===== src/rtl/led_pio_blink_pkg.sv =====
// Shared constants for the LED PIO: Avalon register word addresses.
package led_pio_pkg;

  localparam logic [2:0] ADDR_DATA      = 3'd0;
  localparam logic [2:0] ADDR_MODE      = 3'd1;
  localparam logic [2:0] ADDR_PERIOD    = 3'd2;
  localparam logic [2:0] ADDR_STATUS    = 3'd3;
  localparam logic [2:0] ADDR_OUTSET    = 3'd4;
  localparam logic [2:0] ADDR_OUTCLEAR  = 3'd5;
  localparam logic [2:0] ADDR_OUTTOGGLE = 3'd6;

  // Avalon write strobe: selected and write_n low.
  function automatic logic wr_strobe(input logic cs, input logic wn);
    return cs && !wn;
  endfunction

endpackage


===== src/rtl/led_pio_blink_if.sv =====
// Avalon-MM slave bus for the LED PIO (3-bit word address, 32-bit data).
interface led_pio_blink_if;
  logic [2:0]  address;
  logic        chipselect;
  logic        write_n;
  logic [31:0] writedata;
  logic [31:0] readdata;

  modport master (
    output address, chipselect, write_n, writedata,
    input  readdata
  );

  modport slave (
    input  address, chipselect, write_n, writedata,
    output readdata
  );
endinterface


===== src/rtl/led_pio_blink_prescaler.sv =====
// Shared blink prescaler: phase toggles every PERIOD+1 cycles; restart
// clears counter and phase, taking priority over a terminal-count toggle.
module blink_prescaler #(
  parameter int unsigned PERIOD_W = 24
) (
  input  logic                clk,
  input  logic                reset_n,
  input  logic [PERIOD_W-1:0] period,
  input  logic                restart,
  output logic                phase
);

  logic [PERIOD_W-1:0] cnt_q, cnt_d;
  logic                phase_q, phase_d;

  // Next counter/phase: restart wins, then terminal count, else increment.
  always_comb begin
    cnt_d   = cnt_q;
    phase_d = phase_q;
    if (restart) begin
      cnt_d   = '0;
      phase_d = 1'b0;
    end else if (cnt_q == period) begin
      cnt_d   = '0;
      phase_d = ~phase_q;
    end else begin
      cnt_d = cnt_q + PERIOD_W'(1);
    end
  end

  // Counter and phase registers with synchronous active-low reset.
  always_ff @(posedge clk) begin
    if (!reset_n) begin
      cnt_q   <= '0;
      phase_q <= 1'b0;
    end else begin
      cnt_q   <= cnt_d;
      phase_q <= phase_d;
    end
  end

  assign phase = phase_q;

endmodule


===== src/rtl/led_pio_blink.sv =====
// Avalon-MM LED output PIO with atomic set/clear/toggle aliases and a
// per-channel blink mode driven by one shared prescaler phase.
module led_pio_blink
  import led_pio_pkg::*;
#(
  parameter int unsigned       WIDTH          = 3,
  parameter int unsigned       PERIOD_W       = 24,
  parameter logic [WIDTH-1:0]  RESET_VALUE    = '0,
  parameter int unsigned       DEFAULT_PERIOD = 12499999
) (
  input  logic             clk,
  input  logic             reset_n,
  led_pio_blink_if.slave   avs,
  output logic [WIDTH-1:0] out_port
);

  logic [WIDTH-1:0]    data_q, data_d;
  logic [WIDTH-1:0]    mode_q, mode_d;
  logic [PERIOD_W-1:0] period_q, period_d;
  logic [WIDTH-1:0]    out_q, out_d;
  logic                phase;
  logic                we;
  logic                restart;
  logic [WIDTH-1:0]    wd_c;
  logic [31:0]         rdata_c;
  logic                unused_wd;

  assign we        = wr_strobe(avs.chipselect, avs.write_n);
  assign wd_c      = avs.writedata[WIDTH-1:0];
  assign unused_wd = ^avs.writedata;
  assign restart   = we && (avs.address == ADDR_PERIOD);

  blink_prescaler #(
    .PERIOD_W(PERIOD_W)
  ) u_prescaler (
    .clk     (clk),
    .reset_n (reset_n),
    .period  (period_q),
    .restart (restart),
    .phase   (phase)
  );

  // Register-file write decode, including the atomic DATA aliases.
  always_comb begin
    data_d   = data_q;
    mode_d   = mode_q;
    period_d = period_q;
    if (we) begin
      unique case (avs.address)
        ADDR_DATA:      data_d   = wd_c;
        ADDR_MODE:      mode_d   = wd_c;
        ADDR_PERIOD:    period_d = avs.writedata[PERIOD_W-1:0];
        ADDR_OUTSET:    data_d   = data_q | wd_c;
        ADDR_OUTCLEAR:  data_d   = data_q & ~wd_c;
        ADDR_OUTTOGGLE: data_d   = data_q ^ wd_c;
        default:        ;
      endcase
    end
  end

  // Output drive: blinking channels are gated by the shared phase.
  always_comb begin
    out_d = data_q & (~mode_q | {WIDTH{phase}});
  end

  // Register file and LED output flops.
  always_ff @(posedge clk) begin
    if (!reset_n) begin
      data_q   <= RESET_VALUE;
      mode_q   <= '0;
      period_q <= PERIOD_W'(DEFAULT_PERIOD);
      out_q    <= RESET_VALUE;
    end else begin
      data_q   <= data_d;
      mode_q   <= mode_d;
      period_q <= period_d;
      out_q    <= out_d;
    end
  end

  // Zero-wait-state read mux; unreadable addresses return zero.
  always_comb begin
    rdata_c = '0;
    unique case (avs.address)
      ADDR_DATA:   rdata_c[WIDTH-1:0]    = data_q;
      ADDR_MODE:   rdata_c[WIDTH-1:0]    = mode_q;
      ADDR_PERIOD: rdata_c[PERIOD_W-1:0] = period_q;
      ADDR_STATUS: rdata_c[0]            = phase;
      default:     ;
    endcase
  end

  assign avs.readdata = rdata_c;
  assign out_port     = out_q;

endmodule


===== src/flat_wrapper.sv =====
// flat-port wrapper written by rule: the top's interface ports become plain ports
module led_pio_blink_flat import led_pio_pkg::*;
#(
  parameter int unsigned       WIDTH          = 3,
  parameter int unsigned       PERIOD_W       = 24,
  parameter logic [WIDTH-1:0]  RESET_VALUE    = '0,
  parameter int unsigned       DEFAULT_PERIOD = 12499999
)
  (clk, reset_n, out_port, avs_address, avs_chipselect, avs_write_n, avs_writedata, avs_readdata);
  led_pio_blink_if avs_i ();
  input  logic clk;
  input  logic reset_n;
  output logic [WIDTH-1:0] out_port;
  input wire logic [$bits(avs_i.address)-1:0] avs_address;
  input wire logic [$bits(avs_i.chipselect)-1:0] avs_chipselect;
  input wire logic [$bits(avs_i.write_n)-1:0] avs_write_n;
  input wire logic [$bits(avs_i.writedata)-1:0] avs_writedata;
  output wire logic [$bits(avs_i.readdata)-1:0] avs_readdata;
  assign avs_i.address = avs_address;
  assign avs_i.chipselect = avs_chipselect;
  assign avs_i.write_n = avs_write_n;
  assign avs_i.writedata = avs_writedata;
  assign avs_readdata = avs_i.readdata;
  led_pio_blink #(.WIDTH(WIDTH), .PERIOD_W(PERIOD_W), .RESET_VALUE(RESET_VALUE), .DEFAULT_PERIOD(DEFAULT_PERIOD)) u_core (.clk(clk), .reset_n(reset_n), .avs(avs_i), .out_port(out_port));
endmodule

===== config.mk =====
export PLATFORM = ihp-sg13g2
export DESIGN_NAME = led_pio_blink_flat
export DESIGN_NICKNAME = d
export VERILOG_FILES = /design/src/rtl/led_pio_blink_pkg.sv /design/src/rtl/led_pio_blink_if.sv /design/src/rtl/led_pio_blink_prescaler.sv /design/src/rtl/led_pio_blink.sv /design/src/flat_wrapper.sv
export SDC_FILE = /design/constraint.sdc
export NUM_CORES = 1
export LEC_CHECK = 0
export BUFFER_PORTS_ARGS = -buffer_cell sg13g2_buf_4
export CELL_PAD_IN_SITES_DETAIL_PLACEMENT = 1
export CELL_PAD_IN_SITES_GLOBAL_PLACEMENT = 1
export CORE_MARGIN = 24
export CORE_UTILIZATION = 35
export CTS_CLUSTER_DIAMETER = 200
export DETAILED_ROUTE_END_ITERATION = 7
export HOLD_SLACK_MARGIN = 0.12
export PLACE_DENSITY = 0.66
export SETUP_SLACK_MARGIN = 0.4
export SYNTH_ARGS = -nofsm -noshare
export SYNTH_HDL_FRONTEND = slang
export SYNTH_SLANG_ARGS = --single-unit

===== constraint.sdc =====
create_clock -name clk -period 1.72 [get_ports clk]
set_input_delay 0.258 -clock clk [delete_from_list [all_inputs] [get_ports clk]]
set_output_delay 0.258 -clock clk [all_outputs]
set_load 0.01 [all_outputs]

======== After elaboration in Yosys (flattened, before gate mapping) ========
Index checks and enable logic that the tools add are counted.
cells by class
  add/subtract/negate cells ............... 1
  equal/unequal tests ..................... 7
  mux-type cells .......................... 4
  bitwise operators ....................... 9
  reductions and logical operators ........ 10
operators with widths
  operator                 number
  $add A24 B1 Y24 const B  1
  $eq A24 B24 Y1           1
  $mux W21                 1
  $pmux W3 S4              1
  $eq A3 B3 Y1 const B     3
  $and A3 B3 Y3            2
  $eq A3 B2 Y1 const B     2
  $not A3 Y3               2
  $or A3 B3 Y3             2
  $pmux W2 S3              1
  $reduce_and A2 Y1        3
  $pmux W1 S4              1
  $reduce_bool A4 Y1       1
  $eq A3 B1 Y1 const B     1
  $logic_not A3 Y1         1
  $reduce_or A3 Y1         1
  $xor A3 B3 Y3            1
  $logic_and A1 B1 Y1      2
  $not A1 Y1               2
  $reduce_or A2 Y1         1
  $logic_not A1 Y1         1
word-level totals
  register bits after elaboration ......... 58
  input port bits ......................... 39
  output and inout port bits .............. 35
  logic and storage cells ................. 37

======== Logic depth before layout (Yosys ltp) ========
Gate-level depths: netlist (run 1).
  word-level depth ........................ 4
  gate-level depth with buffers ........... 9
  depth with buffers taken out ............ 5

======== By module ========
Synthesis (run 1) repeated with hierarchy kept, for this count alone.
second synthesis, totals
  cells, all modules ...................... 344
  area, all modules ....................... 5,826.0 µm²
modules (own cells, without submodules)
  module           instances  cells each  area each (µm²)  sequential area each (µm²)
  led_pio_blink    1          191         3,167.9          1,616.6
  blink_prescaler  1          153         2,658.1          1,224.7

======== Worst setup path before layout (run 1) ========
No wires, ideal clock.
  path type ............................... input port to flip-flop
  from .................................... input avs_address[0]
  to ...................................... register u_core.mode_q[2]
  library setup time ...................... 117 ps
  data arrival time ....................... 1,022 ps
  required time ........................... 1,603 ps
  slack ................................... 581 ps
  stages on the path ...................... 5
  buffers on the path ..................... 1
  cells stage by stage .................... buf_2 > inv_2 > nor4_1 > mux2_1 > and2_1
between the ends
  longest elaborated chain between the ends .. 2
RTL lines
  item                                RTL line             source
  from (decl)                         flat_wrapper.sv:14   input wire logic [$bits(avs_i.address)-1:0] avs_address;
  $eq A3 B1 Y1                        led_pio_blink.sv:49  unique case (avs.address)
  $reduce_and A2 Y1 (no source line)  n/a
  to (signal assigned)                led_pio_blink.sv:75  mode_q <= mode_d;
  to (decl)                           led_pio_blink.sv:18  logic [WIDTH-1:0] mode_q, mode_d;
No other way between the ends.
A chain may end at the register's enable or synchronous reset.

======== Worst setup path in the final report (run 1) ========
  from .................................... register u_core.u_prescaler.cnt_q[11]
  to ...................................... register u_core.u_prescaler.cnt_q[4]
between the ends
  longest elaborated chain between the ends .. 2
RTL lines
  item                               RTL line                       source
  from (decl)                        led_pio_blink_prescaler.sv:13  logic [PERIOD_W-1:0] cnt_q, cnt_d;
  from (signal assigned)             led_pio_blink_prescaler.sv:37  cnt_q <= cnt_d;
  $eq A24 B24 Y1                     led_pio_blink_prescaler.sv:23  end else if (cnt_q == period) begin
  $reduce_or A3 Y1 (no source line)  n/a
No other way between the ends.

==> results of run 1 <==
-- layout make-up --
type	instances	area, µm²	area share
flip-flops and latches	58	2850	0.3616
inverters	7	39.92	0.005064
tie cells	66	479.0	0.06077
multi-input cells	261	2769	0.3513
clock inverters	6	32.66	0.004144
repair buffers	102	1319	0.1674
clock buffers	17	391.9	0.04972
-- sequential cells by signal (all words and copies together) (netlist names) --
signal                    flops
u_core.u_prescaler.phase      1
u_core.out_port               3
u_core.data_q                 3
u_core.mode_q                 3
u_core.u_prescaler.cnt_q     24
u_core.period_q              24
-- per-layer routing --
layer	vias up	part of all wire	wire length (µm)	GRT usage
Metal5	-	0	0	0
Metal4	0	0.0046	60	0
Metal3	20	0.41	5288	0.08876
Metal2	1146	0.59	7653	0.1535
Metal1	1458	-	-	-
-- repair_timing --
item | 4_1_cts | 5_1_grt
endpoints found under the hold margin | 11 | 0
pin swaps | 5 | 6
setup buffers | 9 | 2
hold buffers | 11 | 0
endpoints found under the setup margin | 45 | 24
resized for setup | 2 | 11
-- through the flow --
step / std cells / total power, mW / setup slack [ns] / util
2_1_floorplan: 417 / 1.925 / 0.5812 / -
4_1_cts: 515 / 3.154 / 0.4112 / 0.4850
3_3_place_gp: 472 / 2.006 / 0.2346 / 0.4409
6_report: 517 / 3.126 / 0.4571 / 0.4894
3_5_place_dp: 472 / 2.008 / 0.1904 / 0.4409
5_1_grt: 517 / 3.247 / 0.3584 / 0.4894
-- final timing paths --
kind / startpoint / to / slack [ns] / depth (start not counted)
worst min-delay path: avs_writedata[11] / u_core.period_q[11]$_SDFFE_PN1P_ / 0.14 / 3
worst min register to register: u_core.mode_q[0]$_SDFFE_PN0P_ / u_core.out_port[0]$_SDFF_PN0_ / 0.30 / 1
worst max-delay path: u_core.u_prescaler.cnt_q[11]$_SDFF_PP0_ / u_core.u_prescaler.cnt_q[4]$_SDFF_PP0_ / 0.46 / 7
worst max register to register: u_core.u_prescaler.cnt_q[11]$_SDFF_PP0_ / u_core.u_prescaler.cnt_q[4]$_SDFF_PP0_ / 0.46 / 7
-- power groups by stage --
stage	clock network (mW)	logic [mW]	registers (mW)
CTS	1.14	0.197	1.81
global placement	0	0.174	1.83
global route	1.21	0.221	1.82
floorplan	0	0.0989	1.83
finish	1.11	0.200	1.82
detailed placement	0	0.177	1.83
-- kinds of logic after synthesis --
logic type | Yosys count
other cells | 2
xor+xnor | 47
compound gates | 19
simple gates | 181
flops | 58
buf+inv | 32
mux | 14
-- cells in the final DEF, fill, tap and decap left out, types with 4 or more instances in the layout --
master         instances
xor2_1                30
nor3_1                 6
and2_1                33
or2_1                  4
xnor2_1               17
dlygate4sd3_1         11
nand3_1               25
buf_8                 19
buf_4                 59
inv_1                 12
nor4_1                 5
nor2_1                38
dfrbpq_1              53
buf_1                 25
o21ai_1               11
buf_2                  5
tiehi                 58
tielo                  8
nand2_1               45
dfrbpq_2               5
a21oi_1                6
mux2_1                13
nor4_2                 7
-- critical path, stage by stage (launching register included) --
cell and delay [ns]:
dfrbpq_1 0.21, xor2_1 0.13, nor4_1 0.19, nand4_1 0.17
o21ai_1 0.11, buf_2 0.12, buf_2 0.13, nor2_1 0.07
==> metrics, run 1 <==
status=finished, violations left; failing checks=max-fanout violations; first-iteration detailed-routing DRC count=73; DRC Markers=0; synthesis-to-finish area growth=35.03%; die area=31,380 µm²; area of the mapped netlist=5837 µm²; Logic pwr share=0.064; Syn Inst Count=353; GR Util All Layers=0.05873; fmax=791.8 MHz; final instance area=7882 µm²; sequential share of power=0.581; Setup TNS Final=0 ns; Std-Cell Rows=33; worst-margin pin slew=0.4500 ns; global route overflow=0; Simple-Gate Fraction of Synth Area=0.2701; Vias per Instance=5.075; largest family of logic cells by synthesized area=simple AND/OR/NAND/NOR gates; CTS sink count=58; predominant post-synthesis flop cell=dfrbpq_1; post-synthesis compound-gate area fraction=0.03014; worst hold margin=0.1360 ns; Nets=552; number of setup violations in the final report=0; die width=177.1 µm; Crit Path Class=flop to flop; RSZ-0062 raised after global routing=yes; final antenna-violating net count=0; Hold Vio Cnt, Final=0; sequential fraction of the synthesis area=0.4868; Root Driver=buf_4; period utilisation layout=0.7343; post-synth top area share=0.4868; net switching power=0.5074 mW; max-cap violations=0; clock period minus worst slack=1.263 ns; CTS max path bufs=2; Placement Cell Area=7102 µm²; synth warn=1; share of layout cells above drive strength 1=0.1915; skew final=0.004087 ns; Clk Latency, worst-skew pair=0.33 ns; Yosys top cell by area=dfrbpq_1; post-synthesis mux area share=0.04694; cell-internal power=2.618 mW; count leader, synth=dfrbpq_1; hpwl dp=10,410 µm; ranking of synthesized cells by area=dfrbpq_1 49%, xor2_1 7.5%, nand2_1 5.6%, and2_1 5.1%, nor2_1 4.8%; Slew Viols, Final=0; largest net degree at the start of global routing=17; Setup crit start kind=flop; DR WL/cell=25.15 µm; flops & latches, synth=58; n_diodes=0; Crit. End Element=flop; Die Ht=177.1 µm; peak supply drop=7.814 mV; max-fanout violation count=1; WP data arrival=1.47 ns; top cells by count, synth=58 x dfrbpq_1, 45 x nand2_1, 39 x nor2_1, 33 x and2_1, 30 x xor2_1; total I/O pin count=74; CTS clock-pin slew for the worst setup and hold paths=0.03 ns; Yosys cell types=32; clock share of power=0.355; switching portion of total power=0.1623; xor/xnor share of the synthesized area=0.1169; vias in the first global route=2,998; Well Taps=0; core box area=16,110 µm²; Hold WC Path Type=primary input to flop; CTS tree=built; Static Leakage=514.4 nW; Slew headroom=0.8205; cts bufs inserted=17; initial antenna violation count=0; starting density of the core=0.3624; RePlAce Congestion=0.4991; Routed Wire Length=13,000 µm; htree depth=4; PD cells=396.6 nW/µm²; Layout fillers=1,107; global-route wire length before repair=20,380 µm; drt pass-1 iters=4; Worst Path Max Fanout=8; DR vias=2,624; WP data required=1.93 ns; Post-Syn Area per Cell=16.54 µm²; port buffer count=57
Power figures use the tool's default switching activity.
==> run 2: changes to the inputs <==
clock period = 1.22 ns   (was 1.72 ns; I/O delays follow)
==> metrics, run 2 (same netlist as run 1, synthesis figures left out) <==
max-fanout violation count=1 (unchanged); port buffer count=57 (unchanged); Logic pwr share=0.093 (was 0.064); drt pass-1 iters=4 (unchanged); CTS tree=built (unchanged); most common cell after layout, fill and taps aside=buf_8 (was buf_4); net switching power=0.8157 mW (was 0.5074 mW); CTS sink count=58 (unchanged); Layout fillers=1,018 (was 1,107); n_diodes=0 (unchanged); CTS clock-pin slew for the worst setup and hold paths=0.03 ns (about the same); Setup crit start kind=flop (unchanged); RePlAce Congestion=0.5446 (was 0.4991); commonest cells after routing, fill and taps aside=63 x buf_8, 59 x buf_1, 58 x tiehi (was 59 x buf_4, 58 x tiehi, 53 x dfrbpq_1); htree depth=4 (unchanged); sequential share of power=0.545 (was 0.581); Worst Path Max Fanout=8 (unchanged); biggest regs=u_core.period_q (24), u_core.u_prescaler.cnt_q (24) (unchanged); Std-Cell Rows=33 (unchanged); synthesis-to-finish area growth=66.37% (was 35.03%); starting density of the core=0.3624 (unchanged); Crit. End Element=flop (unchanged); Min-Delay Endpoint=u_core.period_q[2]$_SDFFE_PN1P_ (was u_core.period_q[11]$_SDFFE_PN1P_); clock share of power=0.362 (was 0.355); final core utilization=0.6029 (was 0.4894); Slew headroom=0.8824 (was 0.8205); share of layout cells above drive strength 1=0.3696 (was 0.1915); max-cap violations=0 (unchanged); Vias per Instance=5.030 (was 5.075); PD cells=485.2 nW/µm² (was 396.6 nW/µm²); Crit Reg-Reg Endpoint=u_core.u_prescaler.cnt_q[12]$_SDFF_PP0_ (was u_core.u_prescaler.cnt_q[4]$_SDFF_PP0_); Nets=632 (was 552); Crit Path Class=flop to flop (unchanged); GR Util All Layers=0.06578 (was 0.05873); switching portion of total power=0.1731 (was 0.1623); initial antenna violation count=0 (unchanged); Routed Wire Length=15,600 µm (was 13,000 µm); WHS Path Cells=3 (unchanged); Well Taps=0 (unchanged); DRC Markers=0 (unchanged); WP data arrival=1.42 ns (was 1.47 ns); period utilisation layout=0.9901 (was 0.7343); Slew Viols, Final=0 (unchanged); slack of the worst reg-to-reg path=0.01 ns (was 0.46 ns); Root Driver=buf_4 (unchanged); die width=177.1 µm (unchanged); fmax=827.9 MHz (was 791.8 MHz); total I/O pin count=74 (unchanged); Static Leakage=428.7 nW (was 514.4 nW); Clk Latency, worst-skew pair=0.33 ns (about the same); CTS max path bufs=2 (unchanged); Register-to-Register Path Depth=7 (unchanged); WP data required=1.43 ns (was 1.93 ns); HP Start=reset_n (was avs_writedata[11]); Placement Cell Area=7557 µm² (was 7102 µm²); Hold WC Path Type=primary input to flop (unchanged); global-route wire length before repair=22,950 µm (was 20,380 µm); peak supply drop=11.96 mV (was 7.814 mV); clock period minus worst slack=1.208 ns (was 1.263 ns); Reg-to-Reg Start=u_core.u_prescaler.cnt_q[1]$_SDFF_PP0_ (was u_core.u_prescaler.cnt_q[11]$_SDFF_PP0_); worst-margin pin slew=0.2949 ns (was 0.4500 ns); final antenna-violating net count=0 (unchanged); status=finished, violations left (unchanged); skew final=0.004590 ns (was 0.004087 ns); DR vias=3,048 (was 2,624); hpwl dp=11,060 µm (was 10,410 µm); number of setup violations in the final report=0 (unchanged); die area=31,380 µm² (unchanged); vias in the first global route=3,399 (was 2,998); core box area=16,110 µm² (unchanged); global route overflow=0 (unchanged); final instance area=9711 µm² (was 7882 µm²); first-iteration detailed-routing DRC count=87 (was 73); failing checks=max-fanout violations (unchanged); RSZ-0062 raised after global routing=yes (unchanged); Hold Vio Cnt, Final=0 (unchanged); largest net degree at the start of global routing=17 (unchanged); DR WL/cell=25.74 µm (was 25.15 µm); cell-internal power=3.895 mW (was 2.618 mW); cts bufs inserted=17 (unchanged); Die Ht=177.1 µm (unchanged)
-- run 2: cell types whose count changed in the layout (fill, tap and decap cells not counted), sizes merged --
cell	previous run	this run
dlygate4sd3	11	25
buf	108	183
-- run 2: what timing repair did --
item,in CTS,in global routing
pin swaps,16,35
hold buffers,24,1
endpoints found under the hold margin,27,1
setup buffers,27,11
resized for setup,80,68
gates cloned,0,0
endpoints found under the setup margin,49,76
-- run 2: area by class of cell --
class,count,area [µm²],area share
Clock inverter,6,32.66,0.003363
Timing Repair Buffer,182,2791,0.2874
Multi-Input combinational cell,261,2988,0.3077
Clock buffer,26,457.2,0.04709
Sequential cell,58,2912,0.2999
Inverter,7,50.80,0.005232
Tie cell,66,479.0,0.04933
-- run 2: per-layer routing --
metal / vias to the layer above / wire length (µm) / global-route usage
Metal1: 1633 / - / -
Metal2: 1379 / 9213 / 0.1721
Metal3: 34 / 6164 / 0.09924
Metal4: 2 / 218 / 0
Metal5: - / 3 / 0
-- run 2: how the worst max path moves through the flow --
stage	slack, ns	startpoint	cells after the start	end
floorplan	0.13	u_core.u_prescaler.cnt_q[6]$_SDFF_PP0_	6	u_core.u_prescaler.cnt_q[18]$_SDFF_PP0_
global placement	0.0006	u_core.period_q[5]$_SDFFE_PN0P_	7	u_core.u_prescaler.cnt_q[21]$_SDFF_PP0_
detailed placement	-0.01	u_core.period_q[6]$_SDFFE_PN0P_	7	u_core.u_prescaler.cnt_q[1]$_SDFF_PP0_
CTS	0.05	u_core.u_prescaler.cnt_q[11]$_SDFF_PP0_	7	u_core.u_prescaler.cnt_q[21]$_SDFF_PP0_
global route	-0.08	u_core.u_prescaler.cnt_q[17]$_SDFF_PP0_	8	u_core.u_prescaler.phase$_SDFFE_PP0P_
finish	0.01	u_core.u_prescaler.cnt_q[1]$_SDFF_PP0_	7	u_core.u_prescaler.cnt_q[12]$_SDFF_PP0_
-- run 2: critical path: stages (launching register included) --
cell and delay, ns:
dfrbpq_2 0.20, xor2_1 0.13, nor4_2 0.18, nand4_1 0.16, o21ai_1 0.16, buf_8 0.14
buf_16 0.09, nor2_2 0.03
-- run 2: power groups by stage --
stage | sequential, mW | combinational, mW | clock, mW
after global placement | 2.58 | 0.268 | 0
after CTS | 2.56 | 0.369 | 1.73
final | 2.57 | 0.436 | 1.71
after detailed placement | 2.58 | 0.271 | 0
after global routing | 2.57 | 0.471 | 1.84
after floorplan | 2.58 | 0.163 | 0
-- run 2: stage by stage --
stage / setup TNS [ns] / power, mW / setup WS [ns] / hold WS (ns) / instances
finish: 0 / 4.711 / 0.01211 / 0.1234 / 606
global route: -1.545 / 4.881 / -0.08074 / 0.1239 / 606
CTS: 0 / 4.664 / 0.05108 / 0.1216 / 594
detailed placement: -0.04053 / 2.854 / -0.01164 / 0.2934 / 511
global placement: 0 / 2.850 / 0.0005853 / 0.2875 / 511
floorplan: 0 / 2.742 / 0.1270 / 0.2600 / 417
==> run 3: changes to the inputs <==
ABC_AREA = 1   (was default)
PLACE_DENSITY = default   (was 0.66)
PLACE_DENSITY_LB_ADDON = 0.1   (was default)
==> metrics, run 3 <==
global-route wire length before repair=24,230 µm (was 22,950 µm); xor/xnor share of the synthesized area=0.04216 (was 0.1169); post-synth top area share=0.5158 (was 0.4868); period utilisation layout=1.299 (was 0.9901); WP data required=1.43 ns (about the same); failing checks=max-fanout violations, negative setup slack (was max-fanout violations); Setup crit start kind=flop (unchanged); commonest cells after routing, fill and taps aside=84 x buf_1, 60 x buf_8, 58 x tiehi (was 63 x buf_8, 59 x buf_1, 58 x tiehi); placed cell count=552 (was 511); DR vias=3,387 (was 3,048); GR Util All Layers=0.07087 (was 0.06578); sequential fraction of the synthesis area=0.5158 (was 0.4868); starting density of the core=0.3635 (was 0.3624); Std-Cell Rows=32 (was 33); port buffer count=57 (unchanged); Die Ht=173.5 µm (was 177.1 µm); routed wl Metal3=6707 µm (was 6164 µm); Nets=684 (was 632); Syn Inst Count=377 (was 353); DRT Metal2 WL=10,790 µm (was 9213 µm); post-synthesis mux area share=0 (was 0.04694); top cells by count, synth=60 x nand2_1, 58 x dfrbpq_1, 47 x nor2_1, 42 x inv_1 (was 58 x dfrbpq_1, 45 x nand2_1, 39 x nor2_1, 33 x and2_1, 30 x xor2_1); cts bufs inserted=17 (unchanged); Simple-Gate Fraction of Synth Area=0.2885 (was 0.2701); fmax=631.1 MHz (was 827.9 MHz); largest family of logic cells by synthesized area=simple AND/OR/NAND/NOR gates (unchanged); biggest regs=u_core.period_q (24), u_core.u_prescaler.cnt_q (24) (unchanged); CTS max path bufs=2 (unchanged); n_diodes=0 (unchanged); final instance area=9849 µm² (was 9711 µm²); Hold Vio Cnt, Final=0 (unchanged); die width=173.5 µm (was 177.1 µm); core box area=15,150 µm² (was 16,110 µm²); Routed Wire Length=17,830 µm (was 15,600 µm); Slew Viols, Final=0 (unchanged); CTS clock-pin slew for the worst setup and hold paths=0.03 ns (about the same); initial antenna violation count=0 (unchanged); RePlAce Congestion=0.5059 (was 0.5446); peak supply drop=8.508 mV (was 11.96 mV); worst-margin pin slew=0.2148 ns (was 0.2949 ns); CTS tree=built (unchanged); Slew headroom=0.9143 (was 0.8824); multi-input logic area=2556 µm² (was 2988 µm²); predominant post-synthesis flop cell=dfrbpq_1 (unchanged); Crit. End Element=flop (unchanged); ranking of synthesized cells by area=dfrbpq_1 52%, nand2_1 7.9%, nor2_1 6.2%, inv_1 4.2%, nor3_1 4.0% (was dfrbpq_1 49%, xor2_1 7.5%, nand2_1 5.6%, and2_1 5.1%, nor2_1 4.8%); Vias per Instance=5.155 (was 5.030); Clk Latency, worst-skew pair=0.33 ns (about the same); DR WL/cell=27.14 µm (was 25.74 µm); final std cells w/o fill=657 (was 606); Crit Path Class=flop to flop (unchanged); drt pass-1 iters=4 (unchanged); share of layout cells above drive strength 1=0.3790 (was 0.3696); FF+latch area=2901 µm² (was 2912 µm²); Yosys cell types=25 (was 32); max-cap violations=0 (unchanged); Hold WC Path Type=primary input to flop (unchanged); Post-Syn Area per Cell=14.61 µm² (was 16.54 µm²); most common cell after layout, fill and taps aside=buf_1 (was buf_8); flops & latches, synth=58 (unchanged); Worst Path Max Fanout=2 (was 8); hpwl dp=11,190 µm (was 11,060 µm); vias in the first global route=3,478 (was 3,399); number of setup violations in the final report=25 (was 0); area of the mapped netlist=5509 µm² (was 5837 µm²); skew final=0.005678 ns (was 0.004590 ns); Top Layer Used=Metal4 (was Metal5); Static Leakage=352.6 nW (was 428.7 nW); total I/O pin count=74 (unchanged); worst hold margin=0.1907 ns (was 0.1234 ns); final worst slack=-0.3646 ns (was 0.01211 ns); synth warn=1 (unchanged); clock period minus worst slack=1.585 ns (was 1.208 ns); Yosys top cell by area=dfrbpq_1 (unchanged); first-iteration detailed-routing DRC count=201 (was 87); final core utilization=0.6499 (was 0.6029); Root Driver=buf_4 (unchanged); RSZ-0062 raised after global routing=yes (unchanged); final antenna-violating net count=0 (unchanged); CTS sink count=58 (unchanged); largest net degree at the start of global routing=17 (unchanged); die area=30,090 µm² (was 31,380 µm²); post-synthesis compound-gate area fraction=0.08165 (was 0.03014); max-fanout violation count=1 (unchanged); synthesis-to-finish area growth=78.79% (was 66.37%); Setup TNS Final=-6.549 ns (was 0 ns); DRC Markers=0 (unchanged); PD cells=479.4 nW/µm² (was 485.2 nW/µm²); Layout fillers=986 (was 1,018); Well Taps=0 (unchanged); Metal4 wire len=334 µm (was 218 µm); status=finished, violations left (unchanged); htree depth=4 (unchanged); Placement Cell Area=7352 µm² (was 7557 µm²); global route overflow=0 (unchanged); count leader, synth=nand2_1 (was dfrbpq_1); WP data arrival=1.80 ns (was 1.42 ns)
## run 3: area by class of cell
| class | instances | area share |
|---|---|---|
| Timing Repair Buffer | 205 | 0.3180 |
| Sequential cell | 58 | 0.2946 |
| Clock inverter | 6 | 0.003316 |
| Clock buffer | 25 | 0.04569 |
| Inverter | 43 | 0.03021 |
| Multi-Input combinational cell | 254 | 0.2596 |
| Tie cell | 66 | 0.04864 |
## run 3: worst paths after layout
path | from | end | slack (ns) | cells after the start
max | u_core.u_prescaler.cnt_q[1]$_SDFF_PP0_ | u_core.u_prescaler.cnt_q[12]$_SDFF_PP0_ | -0.36 | 13
min | reset_n | u_core.period_q[10]$_SDFFE_PN1P_ | 0.19 | 3
max reg2reg | u_core.u_prescaler.cnt_q[1]$_SDFF_PP0_ | u_core.u_prescaler.cnt_q[12]$_SDFF_PP0_ | -0.36 | 13
min reg2reg | u_core.mode_q[2]$_SDFFE_PN0P_ | u_core.out_port[2]$_SDFF_PN0_ | 0.29 | 1
## run 3: report_power, final
part	switching (mW)	internal (mW)
Combinational	0.198	0.254
Clock	0.624	1.07
Sequential	0.0181	2.55
## run 3: kinds of logic (layout without fill, tap and decap cells)
logic type      after synthesis  count (layout)
simple gates                190             190
buf+inv                      63             279
flops                        58              58
compound gates               48              48
xor+xnor                     16              16
other cells                   2              66
## run 3: routing by layer
layer | vias to the layer above | track usage
Metal5 | - | 0
Metal4 | 0 | 0
Metal3 | 61 | 0.1012
Metal2 | 1582 | 0.1926
Metal1 | 1744 | -
## run 3: timing repair
| item | in CTS | in global routing |
|---|---|---|
| setup buffers | 32 | 17 |
| pin swaps | 24 | 14 |
| hold buffers | 25 | 0 |
| endpoints found under the setup margin | 57 | 77 |
| hold endpoints to repair | 31 | 0 |
| resized for setup | 128 | 74 |
## run 3: worst max-delay path, cell delays in order, from the launching register on
cell      delay (ns)
dfrbpq_2        0.19
nand2_2         0.06
nor3_2          0.08
nand4_1         0.16
nor3_2          0.13
nand4_1         0.19
buf_1           0.13
buf_2           0.09
buf_8           0.07
buf_8           0.07
buf_8           0.07
nor2_2          0.09
buf_1           0.10
nor3_1          0.04
## run 3: through the flow
| step | total power [mW] | setup slack [ns] |
|---|---|---|
| global placement | 2.837 | -0.2254 |
| CTS | 4.663 | -0.2999 |
| global route | 4.864 | -0.4370 |
| detailed placement | 2.844 | -0.3115 |
| finish | 4.721 | -0.3646 |
| floorplan | 2.716 | -0.3733 |
